**src/rtl/clap_pkg.sv**
```systemverilog
// Shared definitions for the clap detector: FSM state encodings and their width.
package clap_pkg;

  localparam int unsigned STATE_W = 3;

  typedef enum logic [STATE_W-1:0] {
    ST_IDLE    = 3'd0,
    ST_CLAP1   = 3'd1,
    ST_GAP     = 3'd2,
    ST_CLAP2   = 3'd3,
    ST_LOCKOUT = 3'd4
  } state_e;

  function automatic int unsigned max_u(input int unsigned a, input int unsigned b);
    return (a > b) ? a : b;
  endfunction

endpackage

```
**src/rtl/clap_detector_if.sv**
```systemverilog
// Energy-frame stream from the windowed-energy stage into the clap detector.
interface clap_detector_if #(
  parameter int unsigned ENERGY_WIDTH = 32
);

  logic [ENERGY_WIDTH-1:0] energy_data;
  logic                    energy_valid;
  logic                    energy_ready;

  modport master (
    output energy_data,
    output energy_valid,
    input  energy_ready
  );

  modport slave (
    input  energy_data,
    input  energy_valid,
    output energy_ready
  );

endinterface

```
**src/rtl/clap_background.sv**
```systemverilog
// Running background-energy average (IIR) and the "hot" frame comparison against it.
module clap_background #(
  parameter int unsigned ENERGY_WIDTH = 32,
  parameter int unsigned AVG_SHIFT    = 4,
  parameter int unsigned RATIO_SHIFT  = 3,
  parameter int unsigned MIN_ENERGY   = 4096,
  parameter int unsigned BG_INIT      = 1000
) (
  input  logic                    clock,
  input  logic                    nreset,
  input  logic [ENERGY_WIDTH-1:0] energy,
  input  logic                    valid,
  input  logic                    update_en,
  output logic                    hot,
  output logic [ENERGY_WIDTH-1:0] bg
);

  localparam int unsigned CmpW = ENERGY_WIDTH + RATIO_SHIFT;

  logic [ENERGY_WIDTH-1:0] bg_q, bg_d, delta;
  logic [CmpW-1:0]         energy_ext, thresh;

  // Widened compare so the scaled background can never wrap.
  assign energy_ext = {{RATIO_SHIFT{1'b0}}, energy};
  assign thresh     = {{RATIO_SHIFT{1'b0}}, bg_q} << RATIO_SHIFT;
  assign hot        = (energy > ENERGY_WIDTH'(MIN_ENERGY)) && (energy_ext > thresh);
  assign bg         = bg_q;

  // Step is a fraction of the distance to the sample, so bg stays between old bg and energy.
  always_comb begin
    bg_d  = bg_q;
    delta = '0;
    if (valid && update_en && !hot) begin
      if (energy >= bg_q) begin
        delta = (energy - bg_q) >> AVG_SHIFT;
        bg_d  = bg_q + delta;
      end else begin
        delta = (bg_q - energy) >> AVG_SHIFT;
        bg_d  = bg_q - delta;
      end
    end
  end

  always_ff @(posedge clock or negedge nreset) begin
    if (!nreset) begin
      bg_q <= ENERGY_WIDTH'(BG_INIT);
    end else begin
      bg_q <= bg_d;
    end
  end

endmodule

```
**src/rtl/clap_detector.sv**
```systemverilog
// Clap / gap / clap recogniser: toggles the light on a double clap, then locks out.
// All timing is counted in accepted energy frames.
module clap_detector
  import clap_pkg::*;
#(
  parameter int unsigned ENERGY_WIDTH = 32,
  parameter int unsigned AVG_SHIFT    = 4,
  parameter int unsigned RATIO_SHIFT  = 3,
  parameter int unsigned MIN_ENERGY   = 4096,
  parameter int unsigned BG_INIT      = 1000,
  parameter int unsigned MAX_CLAP_LEN = 4,
  parameter int unsigned GAP_MIN      = 2,
  parameter int unsigned GAP_MAX      = 40,
  parameter int unsigned LOCKOUT_LEN  = 50
) (
  input  logic               clock,
  input  logic               nreset,
  clap_detector_if.slave     energy_if,
  output logic               light,
  output logic               clap_pulse,
  output logic               toggle_pulse,
  output logic [STATE_W-1:0] state_dbg
);

  localparam int unsigned CntMax = max_u(GAP_MAX, LOCKOUT_LEN);
  localparam int unsigned CntW   = $clog2(CntMax + 1);

  state_e                  state_q, state_d;
  logic [CntW-1:0]         cnt_q, cnt_d, cnt_inc;
  logic [CntW:0]           cnt_plus;
  logic                    light_q, light_d;
  logic                    clap_q, clap_d;
  logic                    toggle_q, toggle_d;
  logic                    hot;
  logic                    accept;
  logic [ENERGY_WIDTH-1:0] bg;
  logic                    unused_bg;

  assign energy_if.energy_ready = 1'b1;
  assign accept                 = energy_if.energy_valid;

  clap_background #(
    .ENERGY_WIDTH (ENERGY_WIDTH),
    .AVG_SHIFT    (AVG_SHIFT),
    .RATIO_SHIFT  (RATIO_SHIFT),
    .MIN_ENERGY   (MIN_ENERGY),
    .BG_INIT      (BG_INIT)
  ) u_bg (
    .clock     (clock),
    .nreset    (nreset),
    .energy    (energy_if.energy_data),
    .valid     (accept),
    .update_en (state_q == ST_IDLE),
    .hot       (hot),
    .bg        (bg)
  );

  // Background level is kept visible at this level for debug probing only.
  assign unused_bg = ^bg;

  assign cnt_plus = {1'b0, cnt_q} + 1'b1;
  assign cnt_inc  = (cnt_q == CntW'(CntMax)) ? cnt_q : cnt_plus[CntW-1:0];

  always_comb begin
    state_d  = state_q;
    cnt_d    = cnt_q;
    light_d  = light_q;
    clap_d   = 1'b0;
    toggle_d = 1'b0;
    if (accept) begin
      unique case (state_q)
        ST_IDLE: begin
          if (hot) begin
            state_d = ST_CLAP1;
            cnt_d   = CntW'(1);
          end
        end
        ST_CLAP1, ST_CLAP2: begin
          if (hot) begin
            // A clap that lasts too long is treated as noise.
            if (cnt_plus == (CntW+1)'(MAX_CLAP_LEN)) begin
              state_d = ST_LOCKOUT;
              cnt_d   = '0;
            end else begin
              cnt_d = cnt_inc;
            end
          end else if (state_q == ST_CLAP1) begin
            state_d = ST_GAP;
            cnt_d   = CntW'(1);
            clap_d  = 1'b1;
          end else begin
            light_d  = ~light_q;
            clap_d   = 1'b1;
            toggle_d = 1'b1;
            state_d  = ST_LOCKOUT;
            cnt_d    = '0;
          end
        end
        ST_GAP: begin
          if (!hot) begin
            if (cnt_plus == (CntW+1)'(GAP_MAX)) begin
              state_d = ST_IDLE;
              cnt_d   = '0;
            end else begin
              cnt_d = cnt_inc;
            end
          end else if (cnt_q >= CntW'(GAP_MIN)) begin
            state_d = ST_CLAP2;
            cnt_d   = CntW'(1);
          end else begin
            state_d = ST_LOCKOUT;
            cnt_d   = '0;
          end
        end
        ST_LOCKOUT: begin
          // Once the hold-off has elapsed, leave only on a quiet frame.
          if (cnt_q >= CntW'(LOCKOUT_LEN - 1)) begin
            if (!hot) begin
              state_d = ST_IDLE;
              cnt_d   = '0;
            end
          end else begin
            cnt_d = cnt_inc;
          end
        end
        default: begin
          state_d = ST_IDLE;
          cnt_d   = '0;
        end
      endcase
    end
  end

  always_ff @(posedge clock or negedge nreset) begin
    if (!nreset) begin
      state_q  <= ST_IDLE;
      cnt_q    <= '0;
      light_q  <= 1'b0;
      clap_q   <= 1'b0;
      toggle_q <= 1'b0;
    end else begin
      state_q  <= state_d;
      cnt_q    <= cnt_d;
      light_q  <= light_d;
      clap_q   <= clap_d;
      toggle_q <= toggle_d;
    end
  end

  assign light        = light_q;
  assign clap_pulse   = clap_q;
  assign toggle_pulse = toggle_q;
  assign state_dbg    = state_q;

endmodule
```
**src/flat_wrapper.sv**
```systemverilog
// flat-port wrapper written by rule: the top's interface ports become plain ports
module clap_detector_flat import clap_pkg::*;
#(
  parameter int unsigned ENERGY_WIDTH = 32,
  parameter int unsigned AVG_SHIFT    = 4,
  parameter int unsigned RATIO_SHIFT  = 3,
  parameter int unsigned MIN_ENERGY   = 4096,
  parameter int unsigned BG_INIT      = 1000,
  parameter int unsigned MAX_CLAP_LEN = 4,
  parameter int unsigned GAP_MIN      = 2,
  parameter int unsigned GAP_MAX      = 40,
  parameter int unsigned LOCKOUT_LEN  = 50
)
  (clock, nreset, light, clap_pulse, toggle_pulse, state_dbg, energy_if_energy_data, energy_if_energy_valid, energy_if_energy_ready);
  clap_detector_if #(.ENERGY_WIDTH(ENERGY_WIDTH)) energy_if_i ();
  input  logic clock;
  input  logic nreset;
  output logic light;
  output logic clap_pulse;
  output logic toggle_pulse;
  output logic [STATE_W-1:0] state_dbg;
  input wire logic [$bits(energy_if_i.energy_data)-1:0] energy_if_energy_data;
  input wire logic [$bits(energy_if_i.energy_valid)-1:0] energy_if_energy_valid;
  output wire logic [$bits(energy_if_i.energy_ready)-1:0] energy_if_energy_ready;
  assign energy_if_i.energy_data = energy_if_energy_data;
  assign energy_if_i.energy_valid = energy_if_energy_valid;
  assign energy_if_energy_ready = energy_if_i.energy_ready;
  clap_detector #(.ENERGY_WIDTH(ENERGY_WIDTH), .AVG_SHIFT(AVG_SHIFT), .RATIO_SHIFT(RATIO_SHIFT), .MIN_ENERGY(MIN_ENERGY), .BG_INIT(BG_INIT), .MAX_CLAP_LEN(MAX_CLAP_LEN), .GAP_MIN(GAP_MIN), .GAP_MAX(GAP_MAX), .LOCKOUT_LEN(LOCKOUT_LEN)) u_core (.clock(clock), .nreset(nreset), .energy_if(energy_if_i), .light(light), .clap_pulse(clap_pulse), .toggle_pulse(toggle_pulse), .state_dbg(state_dbg));
endmodule
```
**config.mk**
```make
export PLATFORM = asap7
export DESIGN_NAME = clap_detector_flat
export DESIGN_NICKNAME = d
export VERILOG_FILES = /design/src/rtl/clap_pkg.sv /design/src/rtl/clap_detector_if.sv /design/src/rtl/clap_background.sv /design/src/rtl/clap_detector.sv /design/src/flat_wrapper.sv
export SDC_FILE = /design/constraint.sdc
export NUM_CORES = 1
export LEC_CHECK = 0
export BUFFER_PORTS_ARGS = -buffer_cell BUFx2_ASAP7_75t_R
export CORE_ASPECT_RATIO = 1.5
export CORE_MARGIN = 1
export CORE_UTILIZATION = 35
export CORNER = BC
export DETAILED_ROUTE_END_ITERATION = 8
export GPL_ROUTABILITY_DRIVEN = 0
export PLACE_DENSITY = 0.61
export SLEW_MARGIN = 20
export SYNTH_ARGS = -nofsm -noshare
export SYNTH_HDL_FRONTEND = slang
export SYNTH_SLANG_ARGS = --single-unit
export TNS_END_PERCENT = 50
```
**constraint.sdc**
```tcl
# times in ps, capacitances in fF
create_clock -name clock -period 570 [get_ports clock]
set_input_delay 114 -clock clock [delete_from_list [all_inputs] [get_ports clock]]
set_output_delay 114 -clock clock [all_outputs]
set_load 0.5 [all_outputs]
```
==> results of run 1 <==
[layout make-up]
class                           instances  area (sq um)
Clock buffer                            7          1.34
Clock inverter                          1         0.102
Fill cell                            2463           256
Inverter                               63          2.76
Multi-Input combinational cell       1164           137
Sequential cell                        44          16.7
Tap cell                              194          5.66
Tie cell                               45          1.97
Timing Repair Buffer                  432          38.4
[registers in the layout (all words and copies together), names as in the netlist]
signal,cells
u_core.cnt_q,6
u_core.light,1
u_core.state_dbg,3
u_core.toggle_pulse,1
u_core.u_bg.bg,32
u_core.clap_pulse,1
[final timing paths]
check | startpoint | end
worst max-delay path | energy_if_energy_data[2] | u_core.u_bg.bg[30]$_DFFE_PN0P_
worst min-delay path | u_core.light$_DFFE_PN0P_ | u_core.light$_DFFE_PN0P_
worst max register to register | u_core.u_bg.bg[4]$_DFFE_PN0P_ | u_core.u_bg.bg[30]$_DFFE_PN0P_
worst min register to register | u_core.light$_DFFE_PN0P_ | u_core.light$_DFFE_PN0P_
max in group asynchronous | nreset | u_core.u_bg.bg[8]$_DFFE_PN1P_
min in group asynchronous | nreset | u_core.u_bg.bg[30]$_DFFE_PN0P_
[metrics by stage]
| stage | hold slack (ps) | setup WS, ps | utilization [%] | setup TNS [ps] |
|---|---|---|---|---|
| 3_5_place_dp | 52.5 | -40.1 | 43.8 | -313 |
| 5_1_grt | 53.4 | -2.38 | 44.3 | -2.38 |
| 3_3_place_gp | 52.0 | -39.4 | 43.8 | -285 |
| 6_report | 52.3 | 5.23 | 44.3 | 0 |
| 4_1_cts | 52.8 | 2.51 | 44.1 | 0 |
| 2_1_floorplan | 50.6 | -44.8 | - | -281 |
[cells by family (layout without fill, tap and decap cells)]
group           Yosys count  in the layout  synth area share [%]
fa+ha+maj                54             54                  4.40
buf+inv                 156            503                  6.04
simple gates            514            514                  29.6
other cells               1             45                0.0269
flops                    44             44                  10.3
xor+xnor                197            197                  19.5
compound gates          399            399                  30.2
[layout by cell type (no fill, tap or decap), types with 10 or more instances in the layout]
cell / count
AND2x2: 119
AND3x1: 52
AND4x1: 35
AND5x1: 15
AO211x2: 18
AO21x1: 111
AO221x1: 16
AO22x1: 10
AOI211x1: 20
AOI21x1: 23
BUFx2: 39
BUFx3: 372
BUFx6f: 21
DFFASRHQNx1: 44
INVx1: 63
MAJx2: 53
NAND2x1: 73
NOR2x1: 51
NOR3x1: 10
OA211x2: 43
OA21x2: 68
OA31x2: 14
OAI21x1: 34
OR2x2: 52
OR3x1: 47
OR4x1: 33
TIEHIx1: 45
XNOR2x2: 127
XOR2x2: 62
[layer usage]
| metal | GRT usage [%] | routed length (um) | share of wire (%) | up-vias |
|---|---|---|---|---|
| M7 | 0 | 0 | 0 | - |
| M6 | 0 | 0 | 0 | 0 |
| M5 | 1.66 | 106 | 2.2 | 0 |
| M4 | 1.49 | 248 | 5.2 | 49 |
| M3 | 26.1 | 2840 | 60 | 524 |
| M2 | 18.1 | 1530 | 32 | 8116 |
| M1 | - | - | - | 5635 |
[timing repair]
item | CTS | global route
endpoints found under the setup margin | 1 | 3
pin swaps | 0 | 13
setup buffers | 0 | 5
gates resized for setup | 1 | 8
endpoints found under the hold margin | 0 | 0
==> summary.md, run 1 <==
| Metric | Value |
|---|---|
| Post-synth top area share | 12.5% |
| Worst slew margin | 42.1% |
| Crit path buf inv count | 2 |
| Worst reg-to-reg setup slack | 16 ps |
| Most used DFF post-synth | DFFASRHQNx1 |
| CTS Buf Count | 5 |
| Root cell of the clock tree | BUFx8 |
| Via count | 14,300 |
| Antenna Nets Post-Route | 0 |
| DR DRC count | 0 |
| Nets@finish | 1,791 |
| DP Area | 201 sq um |
| GRT Total Usage | 10.0% |
| CP required | 595 ps |
| Initial Utilization | 35.4% |
| Core box area | 460 sq um |
| Final wirelength | 4.73 mm |
| Count leader, synth | XNOR2x2 |
| R2R cell count | 22 |
| Global-route wire length before repair | 6.99 mm |
| CTS tree | built |
| Final setup fails | 0 |
| CP startpoint kind | primary input |
| Vias per inst | 7.35 |
| ANT cells | 0 |
| Post-layout min period | 565 ps |
| Hold Path Class | reg -> reg |
| Post-Syn Area | 163 sq um |
| Run status | finished clean |
| DP HPWL | 4.14 mm |
| Sequential area share after synthesis | 10.3% |
| CTS Sinks | 44 |
| Drt pass-1 iters | 4 |
| Critical path class | in -> reg |
| Crit. End Element | register |
| Leading post-synthesis cells by cell area | XNOR2x2 (13%), DFFASRHQNx1 (10%), AND2x2 (6.5%), AO21x1 (6.2%), XOR2x2 (6.1%) |
| Gate Count Post-Synth | 1,365 |
| #FFs+latches synth | 44 |
| Clock latency on the worst-skew pair | 39 ps |
| Post-synthesis cell type count | 48 |
| Final Hold Fails | 0 |
| Bufs on Longest Clock Path | 2 |
| Worst Hold Depth | 1 |
| Family with the most delay on the worst path | compound AO/OA/AOI/OAI gates |
| Mean Syn Cell Area | 0.119 sq um |
| # rows | 97 |
| Yosys warnings | 1 |
| Max incr delay on CP | 33 ps |
| Max Fclk | 1770 MHz |
| Routed WL per cell | 2.43 um |
| Die Ht | 28.4 um |
| CP max-delay cell | OR4x1 |
| CTS clk-pin slew, worst paths | 14 ps |
| Final instance area | 204 sq um |
| Syn-to-layout area delta | 25.1% |
| Area leader, netlist | XNOR2x2 |
| Worst-path cell chain | BUFx3 > XNOR2x2 > OR4x1 > AO21x2 > NAND2x2 > AO221x2 > OA211x2 > AO211x2 > NAND2x1 > FAx1 > INVx1 > AO211x2 > AO33x2 > OA31x2 > OA31x2 > OR4x1 > AND2x2 > OR5x1 > AND3x1 > OA21x2 > NOR2x1 > OA21x2 > XNOR2x1 |
| Commonest cells in the netlist | XNOR2x2 (127), AND2x2 (120), AO21x1 (116) |
| Vias in the first global route | 13,200 |
| Tcrit/Tclk final | 99.1% |
| Max FO, Critical Path | 5 |
| WP data arrival | 589 ps |
| Gr ovfl total | 0 |
| Port Buffer Count | 40 |
| Post-Route Skew | 3.19 ps |
| Cells after DPL | 1,937 |
| Die ar. | 557 sq um |
| Max Slew Vio Count | 0 |
| Maxcap violations | 0 |
| Asr flop ratio synth | 100% |
| Die Width | 19.6 um |
| Hold bufs inserted after CTS | 0 |
| CP Depth | 23 |
| Final non-filler cell total | 1,950 |
| I/O pin count | 42 |
| 1st-iter DRT viols | 290 |
| H-tree Lvls | 2 |
| Pin count of the biggest net entering global routing | 45 |
| Worst slew pin tran | 185 ps |
| Share of cells above drive strength 1 | 58.5% |
Power of run 1 is not shown: default switching activity piles up to over one toggle a cycle in this logic, so the estimate is an artifact.
==> run 2: changes to the inputs <==
--- a/config.mk
+++ b/config.mk
@@ -12,6 +12,7 @@
 export CORNER = BC
 export DETAILED_ROUTE_END_ITERATION = 8
 export GPL_ROUTABILITY_DRIVEN = 0
+export GPL_TIMING_DRIVEN = 0
 export PLACE_DENSITY = 0.61
 export SLEW_MARGIN = 20
 export SYNTH_ARGS = -nofsm -noshare
==> run 2 against run 1 <==
The flow now finishes with violations (negative setup slack). Cell count is 9.6% lower. Count of clock-buffer cells in the layout is 1 lower. Worst hold slack improved by 0.48 ps. Register-to-register slack worse by 14 ps. Setup slack lost 10 ps. Die area unchanged. Via count shrank 3.5%. Cell area fell by 7.5%. Core utilization shrank 3.3 points. Global-route usage down 0.29 points. Critical path type unchanged. Critical endpoint unchanged.
==> summary.md, run 2 (synthesis gave the netlist of run 1 again) <==
| Metric | Value |
|---|---|
| Share of cells above drive strength 1 | 54.3% (-4.1 points) |
| Max Slew Vio Count | 0 (unchanged) |
| Hold Path Class | reg -> reg |
| Core box area | 460 sq um (unchanged) |
| Worst Hold Depth | 1 (unchanged) |
| Port Buffer Count | 16 (-60%) |
| Global-route wire length before repair | 6.80 mm (-2.7%) |
| Vias per inst | 7.84 (+6.8%) |
| CP startpoint kind | primary input |
| GRT Total Usage | 9.72% (-0.29 points) |
| Worst slew margin | 36.5% (-5.6 points) |
| M2 wire length | 1.56 mm (+1.9%) |
| Family with the most delay on the worst path | compound AO/OA/AOI/OAI gates |
| DR DRC count | 0 (unchanged) |
| CP required | 594 ps (about the same) |
| Critical path class | in -> reg |
| I/O pin count | 42 (unchanged) |
| Worst reg2reg path startpoint | u_core.u_bg.bg[7]$_DFFE_PN1P_ |
| Hold endpoint | u_core.light$_DFFE_PN0P_ |
| Final Worst Setup Slack | -5.10 ps (-10.3 ps) |
| # rows | 97 (unchanged) |
| Bufs on Longest Clock Path | 2 (unchanged) |
| CTS Buf Count | 5 (unchanged) |
| CP max-delay cell | OR4x1 |
| Pin count of the biggest net entering global routing | 45 (unchanged) |
| R2R cell count | 24 (+9.1%) |
| Hold bufs inserted after CTS | 0 (unchanged) |
| Nets@finish | 1,604 (-10%) |
| Via count | 13,800 (-3.5%) |
| Routed WL per cell | 2.66 um (+9.5%) |
| RSZ-0062 raised after global routing | true |
| ANT cells | 0 (unchanged) |
| Max FO, Critical Path | 8 (+3) |
| H-tree Lvls | 2 (unchanged) |
| Most common cell after layout, fill and taps aside | BUFx3 |
| Clock latency on the worst-skew pair | 38 ps (about the same) |
| DP HPWL | 3.80 mm (-8.3%) |
| CTS clk-pin slew, worst paths | 14 ps (about the same) |
| Crit. End Element | register |
| Final wirelength | 4.68 mm (-1.0%) |
| Post-Route Skew | 2.56 ps (-0.634 ps) |
| Final setup fails | 1 (+1) |
| Max incr delay on CP | 30 ps (-2 ps) |
| Initial Utilization | 35.4% (unchanged) |
| Tcrit/Tclk final | 101% (+1.8 points) |
| CTS tree | built |
| Die ar. | 557 sq um (unchanged) |
| Failing checks | negative setup slack |
| Run status | finished, violations left |
| Maxcap violations | 0 (unchanged) |
| Crit path buf inv count | 4 (+2) |
| Hold path start | u_core.light$_DFFE_PN0P_ |
| Largest register FFs | 32 (unchanged) |
| Commonest cells after routing, fill and taps aside | BUFx3 (143), XNOR2x2 (127), AND2x2 (118) |
| RR Endpoint | u_core.u_bg.bg[30]$_DFFE_PN0P_ |
| Root cell of the clock tree | BUFx8 |
| Final non-filler cell total | 1,762 (-9.6%) |
| Cells after DPL | 1,619 (-16%) |
| Routed wl M4 | 325 um (+31%) |
| CTS Sinks | 44 (unchanged) |
| Die Width | 19.6 um (unchanged) |
| Drt pass-1 iters | 4 (unchanged) |
| Max Fclk | 1740 MHz (-1.8%) |
| Post-layout min period | 575 ps (+10.3 ps) |
| Final Hold Fails | 0 (unchanged) |
| WP data arrival | 599 ps (+9 ps) |
| Vias in the first global route | 12,400 (-6.2%) |
| Antenna Nets Post-Route | 0 (unchanged) |
| Worst reg-to-reg setup slack | 2 ps (-14 ps) |
| Gr ovfl total | 0 (unchanged) |
| Worst slew pin tran | 203 ps (+18.0 ps) |
| 1st-iter DRT viols | 310 (+6.9%) |
| Syn-to-layout area delta | 15.7% |
| M3 wire len | 2.66 mm (-6.5%) |
| Die Ht | 28.4 um (unchanged) |
-- run 2: per-layer routing --
layer / global-route usage, % / vias to the layer above / part of all wire (%)
M1: - / 5262 / -
M2: 18.8 / 7829 / 33
M3: 24.0 / 669 / 57
M4: 1.56 / 60 / 6.9
M5: 1.85 / 2 / 2.8
M6: 0 / 0 / 0.085
M7: 0 / - / 0
-- run 2: layout make-up --
class                           instances  area, sq um
Fill cell                            2391          271
Multi-Input combinational cell       1164          137
Sequential cell                        44         16.7
Timing Repair Buffer                  156         13.9
Buffer                                 89         8.84
Tap cell                              194         5.66
Inverter                               63         2.76
Tie cell                               45         1.97
Clock buffer                            6         1.11
Clock inverter                          1       0.0875
-- run 2: timing repair --
| item | 4_1_cts | 5_1_grt |
|---|---|---|
| pin swaps | 49 | 83 |
| setup buffers | 60 | 79 |
| gates resized for setup | 28 | 32 |
| cloned | 0 | 1 |
| endpoints found under the setup margin | 15 | 8 |
-- run 2: through the flow --
| stage | TNS (ps) | instance area (sq um) | util, % | hold slack [ps] | setup WS (ps) |
|---|---|---|---|---|---|
| floorplan | -281 | 166 | - | 50.6 | -44.8 |
| global placement | -1125 | 173 | 37.6 | 52.2 | -89.8 |
| detailed placement | -1159 | 173 | 37.6 | 52.4 | -91.4 |
| CTS | -1.42 | 180 | 39.2 | 52.7 | -1.42 |
| global route | -25.7 | 188 | 41.0 | 53.7 | -15.1 |
| finish | -5.10 | 188 | 41.0 | 52.8 | -5.10 |
-- run 2: worst register-to-register path: cells and delay by family, from the launching register on --
family / cells / stage delay, ps
fa+ha+maj: 1 / 24
xor+xnor: 2 / 50
flops: 1 / 49
buf+inv: 4 / 71
compound gates: 10 / 212
simple gates: 7 / 147
-- run 2: how the worst max path moves through the flow --
stage                     depth (start not counted)  slack [ps]                      start                        endpoint
after floorplan                                  21         -45   energy_if_energy_data[4]  u_core.u_bg.bg[27]$_DFFE_PN0P_
after global placement                           25         -90   energy_if_energy_data[9]  u_core.u_bg.bg[30]$_DFFE_PN0P_
after detailed placement                         25         -91   energy_if_energy_data[9]  u_core.u_bg.bg[30]$_DFFE_PN0P_
after CTS                                        24          -1  energy_if_energy_data[28]  u_core.u_bg.bg[30]$_DFFE_PN0P_
after global routing                             25         -15  energy_if_energy_data[11]  u_core.u_bg.bg[30]$_DFFE_PN0P_
final                                            25          -5  energy_if_energy_data[11]  u_core.u_bg.bg[30]$_DFFE_PN0P_
Power of run 2 is left out for the same reason.
==> run 3: changes to the inputs <==
--- a/config.mk
+++ b/config.mk
@@ -13,7 +13,7 @@
 export DETAILED_ROUTE_END_ITERATION = 8
 export GPL_ROUTABILITY_DRIVEN = 0
 export GPL_TIMING_DRIVEN = 0
-export PLACE_DENSITY = 0.61
+export PLACE_DENSITY = 0.59
 export SLEW_MARGIN = 20
 export SYNTH_ARGS = -nofsm -noshare
 export SYNTH_HDL_FRONTEND = slang
==> constraint.sdc (replaced) <==
# times in ps, capacitances in fF
create_clock -name clock -period 575 [get_ports clock]
set_input_delay 115 -clock clock [delete_from_list [all_inputs] [get_ports clock]]
set_output_delay 115 -clock clock [all_outputs]
set_load 0.5 [all_outputs]
==> run 3 against run 2 <==
The run still ends with negative setup slack unresolved. Cell area about the same. Setup slack gained 3.5 ps. Flip-flop and latch count did not move. Sequential share of layout area hardly changed. Global-route usage rose by 0.10 points. Clock skew rose by 0.57 ps. Non-clock buffer count is 8 lower.
==> summary.md, run 3 (synthesis gave the netlist of run 1 again) <==
| Metric | Value |
|---|---|
| Commonest cells after routing, fill and taps aside | BUFx3 (132), XNOR2x2 (127), AND2x2 (116) |
| Die ar. | 557 sq um (unchanged) |
| Post-Route Skew | 3.13 ps (+0.570 ps) |
| CTS clk-pin slew, worst paths | 15 ps (about the same) |
| Final wirelength | 4.73 mm (+1.0%) |
| Global-route wire length before repair | 6.82 mm (+0.25%) |
| Vias per inst | 7.89 (+0.59%) |
| Worst slew margin | 41.8% (+5.3 points) |
| ANT cells | 0 (unchanged) |
| FILL cells | 2,401 (+0.42%) |
| Run status | finished, violations left |
| Drt pass-1 iters | 4 (unchanged) |
| 1st-iter DRT viols | 255 (-18%) |
| Clock latency on the worst-skew pair | 39 ps (about the same) |
| Gr ovfl total | 0 (unchanged) |
| Nets@finish | 1,596 (-0.50%) |
| Die Width | 19.6 um (unchanged) |
| Failing checks | negative setup slack |
| Die Ht | 28.4 um (unchanged) |
| Port Buffer Count | 16 (unchanged) |
| GRT Total Usage | 9.83% (+0.10 points) |
| Post-layout min period | 577 ps |
| Max Fclk | 1730 MHz |
| H-tree Lvls | 2 (unchanged) |
| Max FO, Critical Path | 9 (+1) |
| # rows | 97 (unchanged) |
| Antenna Nets Post-Route | 0 (unchanged) |
| RSZ-0062 raised after global routing | true |
| Core box area | 460 sq um (unchanged) |
| Share of cells above drive strength 1 | 54.0% (-0.33 points) |
| Hold Path Class | reg -> reg |
| Tcrit/Tclk final | 100% |
| Crit. End Element | register |
| Root cell of the clock tree | BUFx8 |
| Hold bufs inserted after CTS | 0 (unchanged) |
| CTS Buf Count | 5 (unchanged) |
| Pre-CTS WS | -86.6 ps (+4.80 ps) |
| Bufs on Longest Clock Path | 2 (unchanged) |
| Max Slew Vio Count | 0 (unchanged) |
| Maxcap violations | 0 (unchanged) |
| CP startpoint kind | primary input |
| I/O pin count | 42 (unchanged) |
| Final Hold Fails | 0 (unchanged) |
| Final Worst Setup Slack | -1.61 ps (+3.49 ps) |
| DR DRC count | 0 (unchanged) |
| CTS tree | built |
| Critical path class | in -> reg |
| Largest register FFs | 32 (unchanged) |
| Pin count of the biggest net entering global routing | 45 (unchanged) |
| Final setup fails | 1 (unchanged) |
| DP HPWL | 3.84 mm (+1.2%) |
| Via count | 13,800 (+0.20%) |
| Initial Utilization | 35.4% (unchanged) |
| CP required | 599 ps (+5 ps) |
| Worst slew pin tran | 186 ps (-17.1 ps) |
| Routed WL per cell | 2.69 um (+1.4%) |
| Most common cell after layout, fill and taps aside | BUFx3 |
| Syn-to-layout area delta | 15.6% (about the same) |
| WP data arrival | 601 ps (+2 ps) |
| Vias in the first global route | 12,100 (-1.8%) |
| CTS Sinks | 44 (unchanged) |
[run 3: changes by cell type in the layout (fill, tap and decap cells not counted), sizes merged]
cell  change
BUF       -8
INV       +1
[run 3: area by class of cell]
cell class | instances | area [sq um] | share of cell area, %
plain buffers | 90 | 8.91 | 4.73
clock buffers | 6 | 1.05 | 0.558
clock inverters | 2 | 0.175 | 0.0930
inverters | 63 | 2.76 | 1.46
multi-input cells | 1164 | 137 | 73.0
flip-flops and latches | 44 | 16.7 | 8.86
well taps | 194 | 5.66 | 3.01
tie cells | 45 | 1.97 | 1.05
repair buffers | 147 | 13.6 | 7.23
[run 3: metal layers]
layer / wire (um) / up-vias / GRT usage (%)
M1: - / 5246 / -
M3: 2740 / 676 / 24.7
M2: 1590 / 7862 / 19.1
M7: 0 / - / 0
M5: 117 / 0 / 1.64
M4: 280 / 65 / 1.20
M6: 0 / 0 / 0
[run 3: per-stage QoR]
stage	instance area [sq um]	cells	util (%)	hold slack [ps]	setup TNS [ps]
2_1_floorplan	166	1409	-	50.6	-230
3_3_place_gp	173	1619	37.6	52.2	-1020
3_5_place_dp	173	1619	37.6	52.8	-1049
4_1_cts	180	1684	39.2	53.2	0
5_1_grt	188	1755	40.9	54.4	-11.4
6_report	188	1755	40.9	53.0	-1.61
[run 3: path summary, 6_finish.rpt]
| check | start | end | slack (ps) | cells after the start |
|---|---|---|---|---|
| setup / recovery | energy_if_energy_data[16] | u_core.u_bg.bg[30]$_DFFE_PN0P_ | -2 | 21 |
| hold / removal | u_core.light$_DFFE_PN0P_ | u_core.light$_DFFE_PN0P_ | 53 | 1 |
| setup reg to reg | u_core.u_bg.bg[2]$_DFFE_PN0P_ | u_core.u_bg.bg[30]$_DFFE_PN0P_ | 7 | 20 |
| hold reg to reg | u_core.light$_DFFE_PN0P_ | u_core.light$_DFFE_PN0P_ | 53 | 1 |
| max in group asynchronous | nreset | u_core.u_bg.bg[6]$_DFFE_PN1P_ | 392 | 1 |
| min in group asynchronous | nreset | u_core.u_bg.bg[30]$_DFFE_PN0P_ | 103 | 1 |
[run 3: what timing repair did]
| item | in CTS | in global routing |
|---|---|---|
| gates cloned | 0 | 1 |
| endpoints found under the setup margin | 15 | 8 |
| resized for setup | 24 | 42 |
| setup buffers | 58 | 72 |
| pin swaps | 50 | 74 |
[run 3: worst max-delay path, cell delays in order]
cell	delay (ps)
BUFx4f	16
XOR2x2	33
BUFx3	18
BUFx6f	14
AND2x2	17
AND4x1	26
AO221x1	24
OR3x1	21
AND4x1	33
AND4x1	28
AND5x1	36
XNOR2x2	24
AO21x2	20
XNOR2x2	29
OR4x1	29
OR5x1	33
AND3x1	16
OA21x2	20
NOR2x1	7
OA21x2	17
XNOR2x1	16
Power of run 3 is left out for the same reason.
